--- config.mk ---
export PLATFORM = ihp-sg13g2
export DESIGN_NAME = sqrt_iter_unit_flat
export DESIGN_NICKNAME = d
export VERILOG_FILES = /design/src/rtl/sqrt_pkg.sv /design/src/rtl/sqrt_iter_unit_if.sv /design/src/rtl/sqrt_pair_lzd.sv /design/src/rtl/sqrt_iter_unit.sv /design/src/flat_wrapper.sv
export SDC_FILE = /design/constraint.sdc
export NUM_CORES = 1
export LEC_CHECK = 0
export BUFFER_PORTS_ARGS = -buffer_cell sg13g2_buf_2
export CORE_ASPECT_RATIO = 0.9
export CORE_UTILIZATION = 29
export CTS_CLUSTER_SIZE = 8
export DETAILED_ROUTE_END_ITERATION = 8
export GPL_TIMING_DRIVEN = 0
export PLACE_DENSITY_LB_ADDON = 0.08
export SETUP_SLACK_MARGIN = 0.05
export SYNTH_ARGS = -nofsm -noshare
export SYNTH_HDL_FRONTEND = slang
export SYNTH_SLANG_ARGS = --single-unit
--- constraint.sdc ---
create_clock -name clk -period 2.6 [get_ports clk]
set_input_delay 0.13 -clock clk [delete_from_list [all_inputs] [get_ports clk]]
set_output_delay 0.13 -clock clk [all_outputs]
set_load 0.005 [all_outputs]
--- src/rtl/sqrt_pkg.sv ---
// Shared types and width rules for the iterative square-root unit.
package sqrt_pkg;

  typedef enum logic [1:0] {IDLE, SEED, ITER, DONE} state_e;

  function automatic int pairs(input int width);
    return (width + 1) / 2;
  endfunction

  // Two guard bits above the root width keep r' = 4r + pair from overflowing.
  function automatic int rem_width(input int p);
    return p + 2;
  endfunction

  function automatic int k_width(input int p);
    return (p > 1) ? $clog2(p) : 1;
  endfunction

endpackage

--- src/rtl/sqrt_iter_unit_if.sv ---
// Four-phase req/fin request bus between a requester and the square-root unit.
interface sqrt_iter_unit_if #(
  parameter int Width = 32
);
  localparam int P = sqrt_pkg::pairs(Width);

  logic             req;
  logic [Width-1:0] x;
  logic             fin;
  logic [P-1:0]     yo;
  logic [P:0]       rem;
  logic             busy;

  modport master (output req, x, input fin, yo, rem, busy);
  modport slave  (input req, x, output fin, yo, rem, busy);
endinterface

--- src/rtl/sqrt_pair_lzd.sv ---
// Priority encoder: index of the highest non-zero bit pair of the radicand.
module sqrt_pair_lzd
  import sqrt_pkg::*;
#(
  parameter int P  = 16,
  parameter int KW = k_width(P)
) (
  input  logic [2*P-1:0] xr,
  output logic [KW-1:0]  k0,
  output logic           zero
);

  always_comb begin
    k0   = '0;
    zero = 1'b1;
    for (int j = 0; j < P; j++) begin
      if (xr[2*j +: 2] != 2'b00) begin
        k0   = KW'(j);
        zero = 1'b0;
      end
    end
  end

endmodule

--- src/rtl/sqrt_iter_unit.sv ---
// Restoring digit-by-digit integer square root, one root bit per clock,
// starting at the highest non-zero bit pair of the radicand.
module sqrt_iter_unit
  import sqrt_pkg::*;
#(
  parameter int Width   = 32,
  parameter bit SyncReq = 1'b1
) (
  input logic             clk,
  input logic             rst_n,
  sqrt_iter_unit_if.slave bus
);

  localparam int P  = pairs(Width);
  localparam int RW = rem_width(P);
  localparam int KW = k_width(P);

  logic rq;

  generate
    if (SyncReq) begin : g_sync
      logic [1:0] sync_q;
      always_ff @(posedge clk or negedge rst_n) begin
        if (!rst_n) sync_q <= '0;
        else        sync_q <= {sync_q[0], bus.req};
      end
      assign rq = sync_q[1];
    end else begin : g_nosync
      assign rq = bus.req;
    end
  endgenerate

  state_e          state_q, state_d;
  logic [2*P-1:0]  xr_q, xr_d;
  logic [P-1:0]    root_q, root_d;
  logic [RW-1:0]   r_q, r_d;
  logic [KW-1:0]   k_q, k_d;
  logic            fin_q, fin_d;
  logic [P-1:0]    yo_q, yo_d;
  logic [P:0]      rem_q, rem_d;

  logic [KW-1:0]   k0;
  logic            xr_zero;

  sqrt_pair_lzd #(.P(P), .KW(KW)) u_lzd (
    .xr   (xr_q),
    .k0   (k0),
    .zero (xr_zero)
  );

  // One restoring step: bring down pair k, trial-subtract 4*root+1.
  logic [1:0]    pair_k;
  logic [RW-1:0] r_sh, t_val, r_nx;
  logic          ge;
  logic [P-1:0]  root_nx;

  always_comb begin
    pair_k  = xr_q[{k_q, 1'b0} +: 2];
    r_sh    = (r_q << 2) | RW'(pair_k);
    t_val   = {root_q, 2'b01};
    ge      = (r_sh >= t_val);
    r_nx    = ge ? (r_sh - t_val) : r_sh;
    root_nx = (root_q << 1) | P'(ge);
  end

  always_comb begin
    state_d = state_q;
    xr_d    = xr_q;
    root_d  = root_q;
    r_d     = r_q;
    k_d     = k_q;
    fin_d   = fin_q;
    yo_d    = yo_q;
    rem_d   = rem_q;
    case (state_q)
      IDLE: begin
        if (rq) begin
          xr_d    = (2*P)'(bus.x);
          root_d  = '0;
          r_d     = '0;
          state_d = SEED;
        end
      end
      SEED: begin
        if (xr_zero) begin
          yo_d    = '0;
          rem_d   = '0;
          fin_d   = 1'b1;
          state_d = DONE;
        end else begin
          k_d     = k0;
          state_d = ITER;
        end
      end
      ITER: begin
        root_d = root_nx;
        r_d    = r_nx;
        if (k_q == '0) begin
          yo_d    = root_nx;
          rem_d   = (P+1)'(r_nx);
          fin_d   = 1'b1;
          state_d = DONE;
        end else begin
          k_d = k_q - KW'(1);
        end
      end
      DONE: begin
        if (!rq) begin
          fin_d   = 1'b0;
          state_d = IDLE;
        end
      end
      default: state_d = IDLE;
    endcase
  end

  always_ff @(posedge clk or negedge rst_n) begin
    if (!rst_n) begin
      state_q <= IDLE;
      xr_q    <= '0;
      root_q  <= '0;
      r_q     <= '0;
      k_q     <= '0;
      fin_q   <= 1'b0;
      yo_q    <= '0;
      rem_q   <= '0;
    end else begin
      state_q <= state_d;
      xr_q    <= xr_d;
      root_q  <= root_d;
      r_q     <= r_d;
      k_q     <= k_d;
      fin_q   <= fin_d;
      yo_q    <= yo_d;
      rem_q   <= rem_d;
    end
  end

  assign bus.fin  = fin_q;
  assign bus.yo   = yo_q;
  assign bus.rem  = rem_q;
  assign bus.busy = (state_q == SEED) || (state_q == ITER);

endmodule
--- src/flat_wrapper.sv ---
// flat-port wrapper written by rule: the top's interface ports become plain ports
module sqrt_iter_unit_flat import sqrt_pkg::*;
#(
  parameter int Width   = 32,
  parameter bit SyncReq = 1'b1
)
  (clk, rst_n, bus_req, bus_x, bus_fin, bus_yo, bus_rem, bus_busy);
  sqrt_iter_unit_if #(.Width(Width)) bus_i ();
  input logic clk;
  input logic rst_n;
  input wire logic [$bits(bus_i.req)-1:0] bus_req;
  input wire logic [$bits(bus_i.x)-1:0] bus_x;
  output wire logic [$bits(bus_i.fin)-1:0] bus_fin;
  output wire logic [$bits(bus_i.yo)-1:0] bus_yo;
  output wire logic [$bits(bus_i.rem)-1:0] bus_rem;
  output wire logic [$bits(bus_i.busy)-1:0] bus_busy;
  assign bus_i.req = bus_req;
  assign bus_i.x = bus_x;
  assign bus_fin = bus_i.fin;
  assign bus_yo = bus_i.yo;
  assign bus_rem = bus_i.rem;
  assign bus_busy = bus_i.busy;
  sqrt_iter_unit #(.Width(Width), .SyncReq(SyncReq)) u_core (.clk(clk), .rst_n(rst_n), .bus(bus_i));
endmodule
==> results.py, run 1 <==
metrics = {
    "route": {
        "ant_nets": 0,
        "wl_metal2_mm": 14.3,
        "avgViaCountPerCell": 6.48,
        "wl_metal4_um": 888,
        "firstDrtPassIters": 4,
        "vias": 5715,
        "drc": 0,
        "metal3_length_mm": 13.9,
        "drt_iter0_markers": 242,
        "wl_per_cell_um": 33.0,
        "wirelength_mm": 29.1,
    },
    "clocking": {
        "h-tree-depth": 4,
        "cts_inserted_buffers": 17,
        "root_buffer": "buf_8",
        "clkTransAtPathRegs_ns": 0.03,
        "cts_max_path_buffers": 2,
        "clock_sinks": 106,
        "cts_tree": "done",
        "clk_latency_ns": 0.32,
    },
    "global_routing": {
        "overflow": 0,
        "antenna_found_initial": 0,
        "grt_max_degree": 17,
        "grt_pass1_vias": 5830,
        "grtUsageTotal": 0.0716,
        "grt_pass1_wl_mm": 43.0,
    },
    "min_path": {
        "worstHoldStart": "u_core.g_sync.sync_q[0]$_DFF_PN0_",
        "worstHoldEndpoint": "u_core.g_sync.sync_q[1]$_DFF_PN0_",
        "holdPathStages": 0,
        "min_path_type": "reg2reg",
    },
    "cells_and_area": {
        "layout_common_cells": "dfrbpq_1, nand2_1, buf_1, buf_2, inv_1",
        "drive_above_1_share": 0.154,
        "diodes": 0,
        "fin_area_um2": 13900,
        "area_growth_syn_to_layout_pct": 21.9,
        "finalCoreUtilization": 0.360,
        "final_common_cell": "dfrbpq_1",
        "final_nets": 913,
    },
    "timing": {
        "period_minus_slack_ns": 2.42,
        "max_freq_ghz": 0.413,
        "hold_violations": 0,
        "min_period_over_period": 0.931,
        "finalMaxSlewViolations": 0,
        "clock_skew_ns": 0.0260,
        "relSlewSlack": 0.833,
        "setup_viol": 0,
        "rsz0062_at_grt": "no",
        "worst_pin_slew_ns": 0.419,
        "drv_fanout": 1,
    },
    "yosys": {
        "syn_avg_cell_area_um2": 16.3,
        "ys_ff_latch": 106,
        "ys_types": 35,
        "syn_inst": 700,
        "ys_seq_area_frac": 0.456,
        "netlist.area_leader.share": 0.456,
        "synthTopCellsByArea": "dfrbpq_1, nand2_1, mux2_1, a22oi_1, o21ai_1",
        "ys.flop_type": "dfrbpq_1",
        "yosys_warnings": 1,
        "syn_nets": 735,
        "syn_area_um2": 11400,
        "yosys.area.top_type": "dfrbpq_1",
    },
    "worst_setup_path": {
        "arrival_ns": 2.60,
        "critPathKind": "reg2reg",
        "end_kind": "register",
        "worstPathRequired_ns": 2.78,
        "rr_worst_depth": 16,
        "crit_path_start_kind": "register",
        "r2r_end": "u_core.bus.rem[8]$_DFFE_PN0P_",
        "rrSetupSlack_ns": 0.18,
        "crit_fanout": 8,
        "r2r-start": "u_core.root_q[3]$_DFFE_PN0P_",
    },
    "outcome": {
        "status": "complete, but fails checks",
        "violations": "fanout limit",
    },
    "floorplan": {
        "core_region_area_um2": 38600,
        "fp.dieH_um": 223,
        "start_util": 0.295,
        "taps": 0,
        "die_w_um": 244,
        "row_count": 49,
        "die-area_um2": 54400,
        "io_pins": 70,
    },
    "job": {
        "drv_cap": 0,
    },
    "place": {
        "gp_congestion": 0.486,
        "placed_cell_area_um2": 12400,
        "place_hpwl_mm": 22.9,
        "io_buffers": 69,
    },
}
## metrics by stage
step,TNS [ns],setup WS [ns],instances,hold slack (ns)
floorplan,0,0.764,700,0.162
global placement,0,0.478,769,0.190
detailed placement,-8.65,-0.437,821,0.193
CTS,0,0.0564,869,0.000666
global route,0,0.0376,882,0.199
finish,0,0.180,882,0.195
## kinds of logic after synthesis
| group | synth area share |
|---|---|
| buffers and inverters | 0.0963 |
| AND/OR/NAND/NOR | 0.207 |
| flip-flops | 0.456 |
| XOR/XNOR | 0.0281 |
| AO/OA/AOI/OAI | 0.131 |
| multiplexers | 0.0810 |
## cell usage after synthesis (all sizes together) (16+ instances only)
| library cell | n |
|---|---|
| a21o | 23 |
| a21oi | 19 |
| a221oi | 16 |
| a22oi | 38 |
| buf | 64 |
| dfrbpq | 106 |
| inv | 57 |
| mux2 | 34 |
| nand2 | 87 |
| nand2b | 16 |
| nand3 | 32 |
| nand4 | 26 |
| nor2 | 44 |
| o21ai | 42 |
## layer usage
metal / share of wire / GRT usage / up-vias
Metal2: 0.49 / 0.164 / 2711
Metal5: 0 / 0 / -
Metal4: 0.031 / 0.00210 / 0
Metal3: 0.48 / 0.124 / 122
Metal1: - / - / 2882
## cell type report
class                           count  area [um^2]
Inverter                           57          312
Buffer                             64          784
Clock inverter                      6         32.7
Multi-Input combinational cell    473         5150
Sequential cell                   106         5190
Timing Repair Buffer              159         1660
Clock buffer                       17          749
Fill cell                        2519        24700
## how the worst max path moves through the flow
stage	end	start	depth (start not counted)
after floorplan	u_core.r_q[1]$_DFFE_PN0P_	u_core.k_q[1]$_DFFE_PN0P_	14
after global placement	u_core.bus.rem[14]$_DFFE_PN0P_	u_core.xr_q[27]$_DFFE_PN0P_	9
after detailed placement	u_core.bus.rem[8]$_DFFE_PN0P_	u_core.k_q[2]$_DFFE_PN0P_	17
after CTS	u_core.bus.rem[13]$_DFFE_PN0P_	u_core.xr_q[31]$_DFFE_PN0P_	12
after global routing	u_core.bus.rem[15]$_DFFE_PN0P_	u_core.xr_q[27]$_DFFE_PN0P_	13
final	u_core.bus.rem[8]$_DFFE_PN0P_	u_core.root_q[3]$_DFFE_PN0P_	16
## worst max-delay path, stage by stage, from the launching register on
cell,delay [ns]
dfrbpq_1,0.20
buf_8,0.08
buf_1,0.16
nand2b_1,0.14
nand3_1,0.13
or4_1,0.24
a221oi_1,0.29
nor2_1,0.15
o21ai_1,0.14
buf_4,0.13
a22oi_1,0.08
buf_8,0.12
buf_8,0.09
buf_8,0.09
buf_4,0.10
a21o_1,0.12
nand3_1,0.04
## state kept, by name, indices dropped and copies added (netlist names)
| register | count |
|---|---|
| u_core.g_sync.sync_q | 2 |
| u_core.k_q | 4 |
| u_core.state_q | 2 |
| u_core.root_q | 16 |
| u_core.xr_q | 32 |
| u_core.bus.fin | 1 |
| u_core.bus.yo | 16 |
| u_core.r_q | 16 |
| u_core.bus.rem | 17 |
## repair_timing
action                                  CTS  global route
endpoints found under the setup margin   25            35
pin swaps                                 0             7
hold buffers                             23            10
gates resized for setup                  13            10
setup buffers                             2             3
hold endpoints to repair                 23            10
Power of run 1 is left out: the tool's default activity adds up to more than one toggle a clock period on the data nets, which glitch-free logic cannot reach.
==> run 2, diff against run 1 <==
Settings changed: SYNTH_HIERARCHICAL from default to 1.
==> results.py, run 2 <==
metrics = {
    "route": {
        "wl_metal2_mm": 12.0,
        "drt_iter0_markers": 183,
        "wl_metal4_um": 366,
        "firstDrtPassIters": 4,
        "vias": 5038,
        "wl_per_cell_um": 30.8,
        "drc": 0,
        "metal3_length_mm": 13.1,
        "avgViaCountPerCell": 6.10,
        "wirelength_mm": 25.5,
        "ant_nets": 0,
    },
    "worst_setup_path": {
        "r2r_end": "u_core/bus.rem[9]$_DFFE_PN0P_",
        "critPathKind": "reg2reg",
        "worstPathRequired_ns": 2.76,
        "end_kind": "register",
        "rr_worst_depth": 19,
        "r2r-start": "u_core/k_q[2]$_DFFE_PN0P_",
        "crit_path_start_kind": "register",
        "crit_fanout": 8,
        "cp-startpoint": "u_core/k_q[2]$_DFFE_PN0P_",
        "arrival_ns": 2.70,
        "rrSetupSlack_ns": 0.06,
    },
    "clocking": {
        "clk_latency_ns": 0.30,
        "clkTransAtPathRegs_ns": 0.03,
        "clock_sinks": 106,
        "root_buffer": "buf_8",
        "cts_inserted_buffers": 17,
        "cts_tree": "done",
        "h-tree-depth": 4,
        "cts_max_path_buffers": 2,
    },
    "min_path": {
        "min_path_type": "in2reg",
        "holdPathStages": 2,
        "worstHoldEndpoint": "u_core/xr_q[26]$_DFFE_PN0P_",
        "worstHoldStart": "bus_x[26]",
    },
    "yosys": {
        "ys_ff_latch": 106,
        "ys_top_cells_by_count": "dfrbpq_1, nand2_1, o21ai_1",
        "ys.flop_type": "dfrbpq_1",
        "ys_seq_area_frac": 0.487,
        "syn_area_um2": 10700,
        "ys_types": 34,
        "syn_inst": 627,
        "syn_avg_cell_area_um2": 17.0,
        "yosys_warnings": 5,
        "yosysMostFrequentCell": "dfrbpq_1",
        "syn_nets": 662,
        "yosys.area.top_type": "dfrbpq_1",
        "synthTopCellsByArea": "dfrbpq_1, mux2_1, nand2_1, o21ai_1, a22oi_1",
        "netlist.area_leader.share": 0.487,
    },
    "place": {
        "io_buffers": 69,
        "gp_congestion": 0.504,
        "place_hpwl_mm": 20.1,
        "dp_slack_ns": -0.411,
    },
    "pwr": {
        "max-vdd-ir-drop_uv": 25300,
        "p_leak_nw": 1490,
        "total_power_mw": 9.02,
        "p_per_area_nw_per_um2": 678,
    },
    "outcome": {
        "violations": "fanout limit",
        "status": "complete, but fails checks",
    },
    "cells_and_area": {
        "largest_reg_flops": 32,
        "diodes": 0,
        "regMostFlops": "u_core/xr_q",
        "final_common_cell": "dfrbpq_1",
        "final_nets": 857,
        "layout_common_cells": "dfrbpq_1, buf_1, buf_2",
        "drive_above_1_share": 0.153,
        "area_growth_syn_to_layout_pct": 24.9,
    },
    "timing": {
        "period_minus_slack_ns": 2.54,
        "finalMaxSlewViolations": 0,
        "clock_skew_ns": 0.00504,
        "max_freq_ghz": 0.394,
        "drv_fanout": 1,
        "rsz0062_at_grt": "yes",
        "holdWs_ns": 0.0411,
        "setup_viol": 0,
        "finalSetupTns_ns": 0,
        "hold_violations": 0,
        "setup_slack_ns": 0.0644,
        "min_period_over_period": 0.975,
        "relSlewSlack": 0.856,
        "worst_pin_slew_ns": 0.362,
    },
    "job": {
        "drv_cap": 0,
    },
    "floorplan": {
        "die_w_um": 237,
        "row_count": 47,
        "taps": 0,
        "die-area_um2": 51400,
        "start_util": 0.298,
        "fp.dieH_um": 217,
        "io_pins": 70,
        "core_region_area_um2": 35800,
    },
    "global_routing": {
        "antenna_found_initial": 0,
        "grt_max_degree": 17,
        "grtUsageTotal": 0.0671,
        "grt_pass1_vias": 5445,
        "grt_pass1_wl_mm": 38.8,
        "overflow": 0,
    },
}
-- run 2: area by class of cell --
cell class	count	area (um^2)
sequential	106	5190
multi-input combinational	428	4720
clock inverter	6	32.7
clock buffer	17	749
fill	2285	22500
buffer	48	532
inverter	45	245
timing repair buffer	176	1850
-- run 2: repair_timing --
action	CTS	global route
hold endpoints to repair	21	10
endpoints found under the setup margin	35	33
pin swaps	18	25
resized for setup	19	12
hold buffers	21	10
setup buffers	27	5
-- run 2: metal layers --
layer / part of all wire / GRT usage / vias up
Metal1: - / - / 2656
Metal2: 0.47 / 0.141 / 2304
Metal3: 0.51 / 0.128 / 78
Metal4: 0.014 / 0 / 0
Metal5: 0 / 0 / -
-- run 2: worst max-delay path, cell delays in order, from the launching register on --
cell and delay (ns):
dfrbpq_1 0.19, buf_8 0.08, buf_16 0.06, buf_16 0.07, mux4_1 0.21, mux2_2 0.15
o21ai_1 0.12, buf_2 0.11, and4_1 0.17, or4_1 0.11, buf_8 0.08, a21oi_2 0.07
a221oi_1 0.23, o21ai_1 0.14, buf_8 0.11, buf_16 0.07, buf_16 0.07, nand4_1 0.06
mux2_1 0.19, o21ai_1 0.10
-- run 2: worst max-delay path by stage --
| stage | end |
|---|---|
| finish | u_core/bus.rem[9]$_DFFE_PN0P_ |
| global route | u_core/bus.rem[1]$_DFFE_PN0P_ |
| CTS | u_core/bus.rem[1]$_DFFE_PN0P_ |
| detailed placement | u_core/bus.rem[1]$_DFFE_PN0P_ |
| global placement | u_core/bus.rem[0]$_DFFE_PN0P_ |
| floorplan | u_core/bus.rem[11]$_DFFE_PN0P_ |
-- run 2: metrics by stage --
stage | instance area [um^2] | util | std cells
after floorplan | 10700 | - | 627
after CTS | 13100 | 0.366 | 814
after global placement | 11300 | 0.315 | 696
after detailed placement | 11600 | 0.325 | 744
final | 13300 | 0.372 | 826
after global routing | 13300 | 0.372 | 826
-- run 2: where the power goes --
part / total (mW) / switching [mW] / internal, mW
Sequential: 3.60 / 0.369 / 3.23
Clock: 1.42 / 0.491 / 0.928
Combinational: 4.00 / 1.97 / 2.03
Total: 9.02 / 2.83 / 6.19
-- run 2: logic make-up (layout without fill, tap and decap cells) --
logic type                count (synthesis)  after routing  synth area share
muxes                                    57             57             0.113
DFF                                     106            106             0.487
xor gates and xnor gates                 17             17            0.0232
and+or+nand+nor                         234            234             0.194
buffers and inverters                    93            292            0.0720
AOI/OAI and AO/OA                       120            120             0.111
No activity file was read; power rests on OpenSTA's default activity.
==> run 3, diff against run 2 <==
Settings changed: CORE_UTILIZATION 29 to 40, CTS_BUF_LIST from default to sg13g2_buf_8.
Clock period 2.6 ns to 2.27 ns, I/O delays scaled along.
==> results.py, run 3 (synthesis results as in run 2) <==
metrics = {
    "outcome": {
        "status": "complete, but fails checks",
        "violations": "fanout limit, setup timing",
    },
    "route": {
        "firstDrtPassIters": 4,
        "drc": 0,
        "wl_per_cell_um": 30.3,
        "wl_metal4_um": 540,
        "ant_nets": 0,
        "wirelength_mm": 24.2,
        "metal3_length_mm": 12.4,
        "wl_metal2_mm": 11.2,
        "avgViaCountPerCell": 6.30,
        "vias": 5027,
        "drt_iter0_markers": 280,
    },
    "floorplan": {
        "row_count": 40,
        "fp.dieH_um": 190,
        "core_region_area_um2": 25900,
        "taps": 0,
        "die-area_um2": 39300,
        "die_w_um": 207,
        "io_pins": 70,
        "start_util": 0.411,
    },
    "clocking": {
        "clkTransAtPathRegs_ns": 0.03,
        "cts_tree": "done",
        "clock_sinks": 106,
        "cts_inserted_buffers": 17,
        "h-tree-depth": 4,
        "clk_latency_ns": 0.24,
        "cts_max_path_buffers": 2,
        "root_buffer": "buf_8",
    },
    "job": {
        "drv_cap": 0,
    },
    "cells_and_area": {
        "fillers": 1566,
        "drive_above_1_share": 0.158,
        "largest_reg_flops": 32,
        "finalCoreUtilization": 0.483,
        "final_nets": 829,
        "final_common_cell": "dfrbpq_1",
        "layout_common_cells": "dfrbpq_1, buf_1, buf_2, nand2_1, o21ai_1",
        "regMostFlops": "u_core/xr_q",
        "fin_area_um2": 12500,
        "area_growth_syn_to_layout_pct": 17.3,
        "diodes": 0,
    },
    "worst_setup_path": {
        "arrival_ns": 2.62,
        "critPathKind": "reg2reg",
        "rrSetupSlack_ns": -0.25,
        "worstPathRequired_ns": 2.37,
        "rr_worst_depth": 19,
        "r2r_end": "u_core/bus.rem[1]$_DFFE_PN0P_",
        "crit_path_start_kind": "register",
        "cp-startpoint": "u_core/k_q[2]$_DFFE_PN0P_",
        "r2r-start": "u_core/k_q[2]$_DFFE_PN0P_",
        "end_kind": "register",
        "crit_fanout": 8,
    },
    "timing": {
        "period_minus_slack_ns": 2.52,
        "rsz0062_at_grt": "yes",
        "finalSetupTns_ns": -6.12,
        "min_period_over_period": 1.11,
        "setup_slack_ns": -0.246,
        "worst_pin_slew_ns": 0.373,
        "finalMaxSlewViolations": 0,
        "max_freq_ghz": 0.397,
        "relSlewSlack": 0.851,
        "clock_skew_ns": 0.00593,
        "setup_viol": 35,
        "drv_fanout": 1,
        "hold_violations": 0,
    },
    "min_path": {
        "worstHoldStart": "bus_x[12]",
        "worstHoldEndpoint": "u_core/xr_q[12]$_DFFE_PN0P_",
        "min_path_type": "in2reg",
        "holdPathStages": 2,
    },
    "pwr": {
        "max-vdd-ir-drop_uv": 9640,
        "p_per_area_nw_per_um2": 780,
        "total_power_mw": 9.76,
        "p_leak_nw": 899,
    },
    "place": {
        "place_hpwl_mm": 19.1,
        "io_buffers": 69,
        "gp_congestion": 0.528,
        "placed_cell_area_um2": 11600,
    },
    "global_routing": {
        "grt_pass1_vias": 5243,
        "overflow": 0,
        "grtUsageTotal": 0.0842,
        "antenna_found_initial": 0,
        "grt_max_degree": 17,
        "grt_pass1_wl_mm": 36.9,
    },
}
run 3: changes by cell type in the layout (fill, tap and decap cells not counted), sizes merged:
cell / change
dlygate4sd3: -30
buf: +2
run 3: cell type report:
cell class	instances	area [um^2]	share of cell area
repair buffers	148	1360	0.109
plain buffers	48	553	0.0443
inverters	45	247	0.0197
clock buffers	17	401	0.0321
clock inverters	6	32.7	0.00261
multi-input cells	428	4710	0.377
flip-flops and latches	106	5190	0.415
run 3: layer usage:
layer	part of all wire	up-vias	track usage
Metal3	0.51	93	0.156
Metal4	0.022	2	0.00246
Metal1	-	2605	-
Metal2	0.46	2327	0.179
Metal5	0.00037	-	0
run 3: metrics by stage:
step / setup WS [ns] / hold slack, ns / cells
2_1_floorplan: 0.157 / 0.146 / 627
3_3_place_gp: -0.195 / 0.184 / 696
3_5_place_dp: -0.688 / 0.186 / 744
4_1_cts: -0.264 / 0.0463 / 787
5_1_grt: -0.433 / 0.0340 / 798
6_report: -0.246 / 0.0687 / 798
run 3: worst max-delay path by stage:
| stage | cells after the start | end |
|---|---|---|
| 2_1_floorplan | 16 | u_core/bus.rem[11]$_DFFE_PN0P_ |
| 3_3_place_gp | 15 | u_core/bus.rem[0]$_DFFE_PN0P_ |
| 3_5_place_dp | 18 | u_core/bus.rem[1]$_DFFE_PN0P_ |
| 4_1_cts | 18 | u_core/bus.rem[9]$_DFFE_PN0P_ |
| 5_1_grt | 18 | u_core/bus.rem[9]$_DFFE_PN0P_ |
| 6_report | 19 | u_core/bus.rem[1]$_DFFE_PN0P_ |
run 3: timing repair:
item	in CTS	in global routing
hold buffers	1	0
gates resized for setup	22	10
pin swaps	24	16
hold endpoints to repair	1	0
cloned	0	0
setup buffers	20	12
endpoints found under the setup margin	43	53
run 3: report_power, final:
part | internal (mW) | switching (mW) | total, mW
combinational | 2.34 | 2.29 | 4.63
sequential | 3.69 | 0.419 | 4.11
clock | 0.554 | 0.460 | 1.01
total | 6.58 | 3.17 | 9.76
run 3: critical path, cell delays in order (launching register included):
cell	delay (ns)
dfrbpq_1	0.18
buf_8	0.08
buf_16	0.07
buf_16	0.07
mux4_1	0.21
mux2_2	0.13
o21ai_1	0.10
and4_1	0.13
or4_1	0.22
buf_8	0.09
a21oi_2	0.08
a221oi_1	0.13
o21ai_1	0.17
buf_8	0.12
buf_16	0.07
buf_16	0.06
nand4_1	0.13
xor2_1	0.14
buf_2	0.10
o21ai_1	0.07
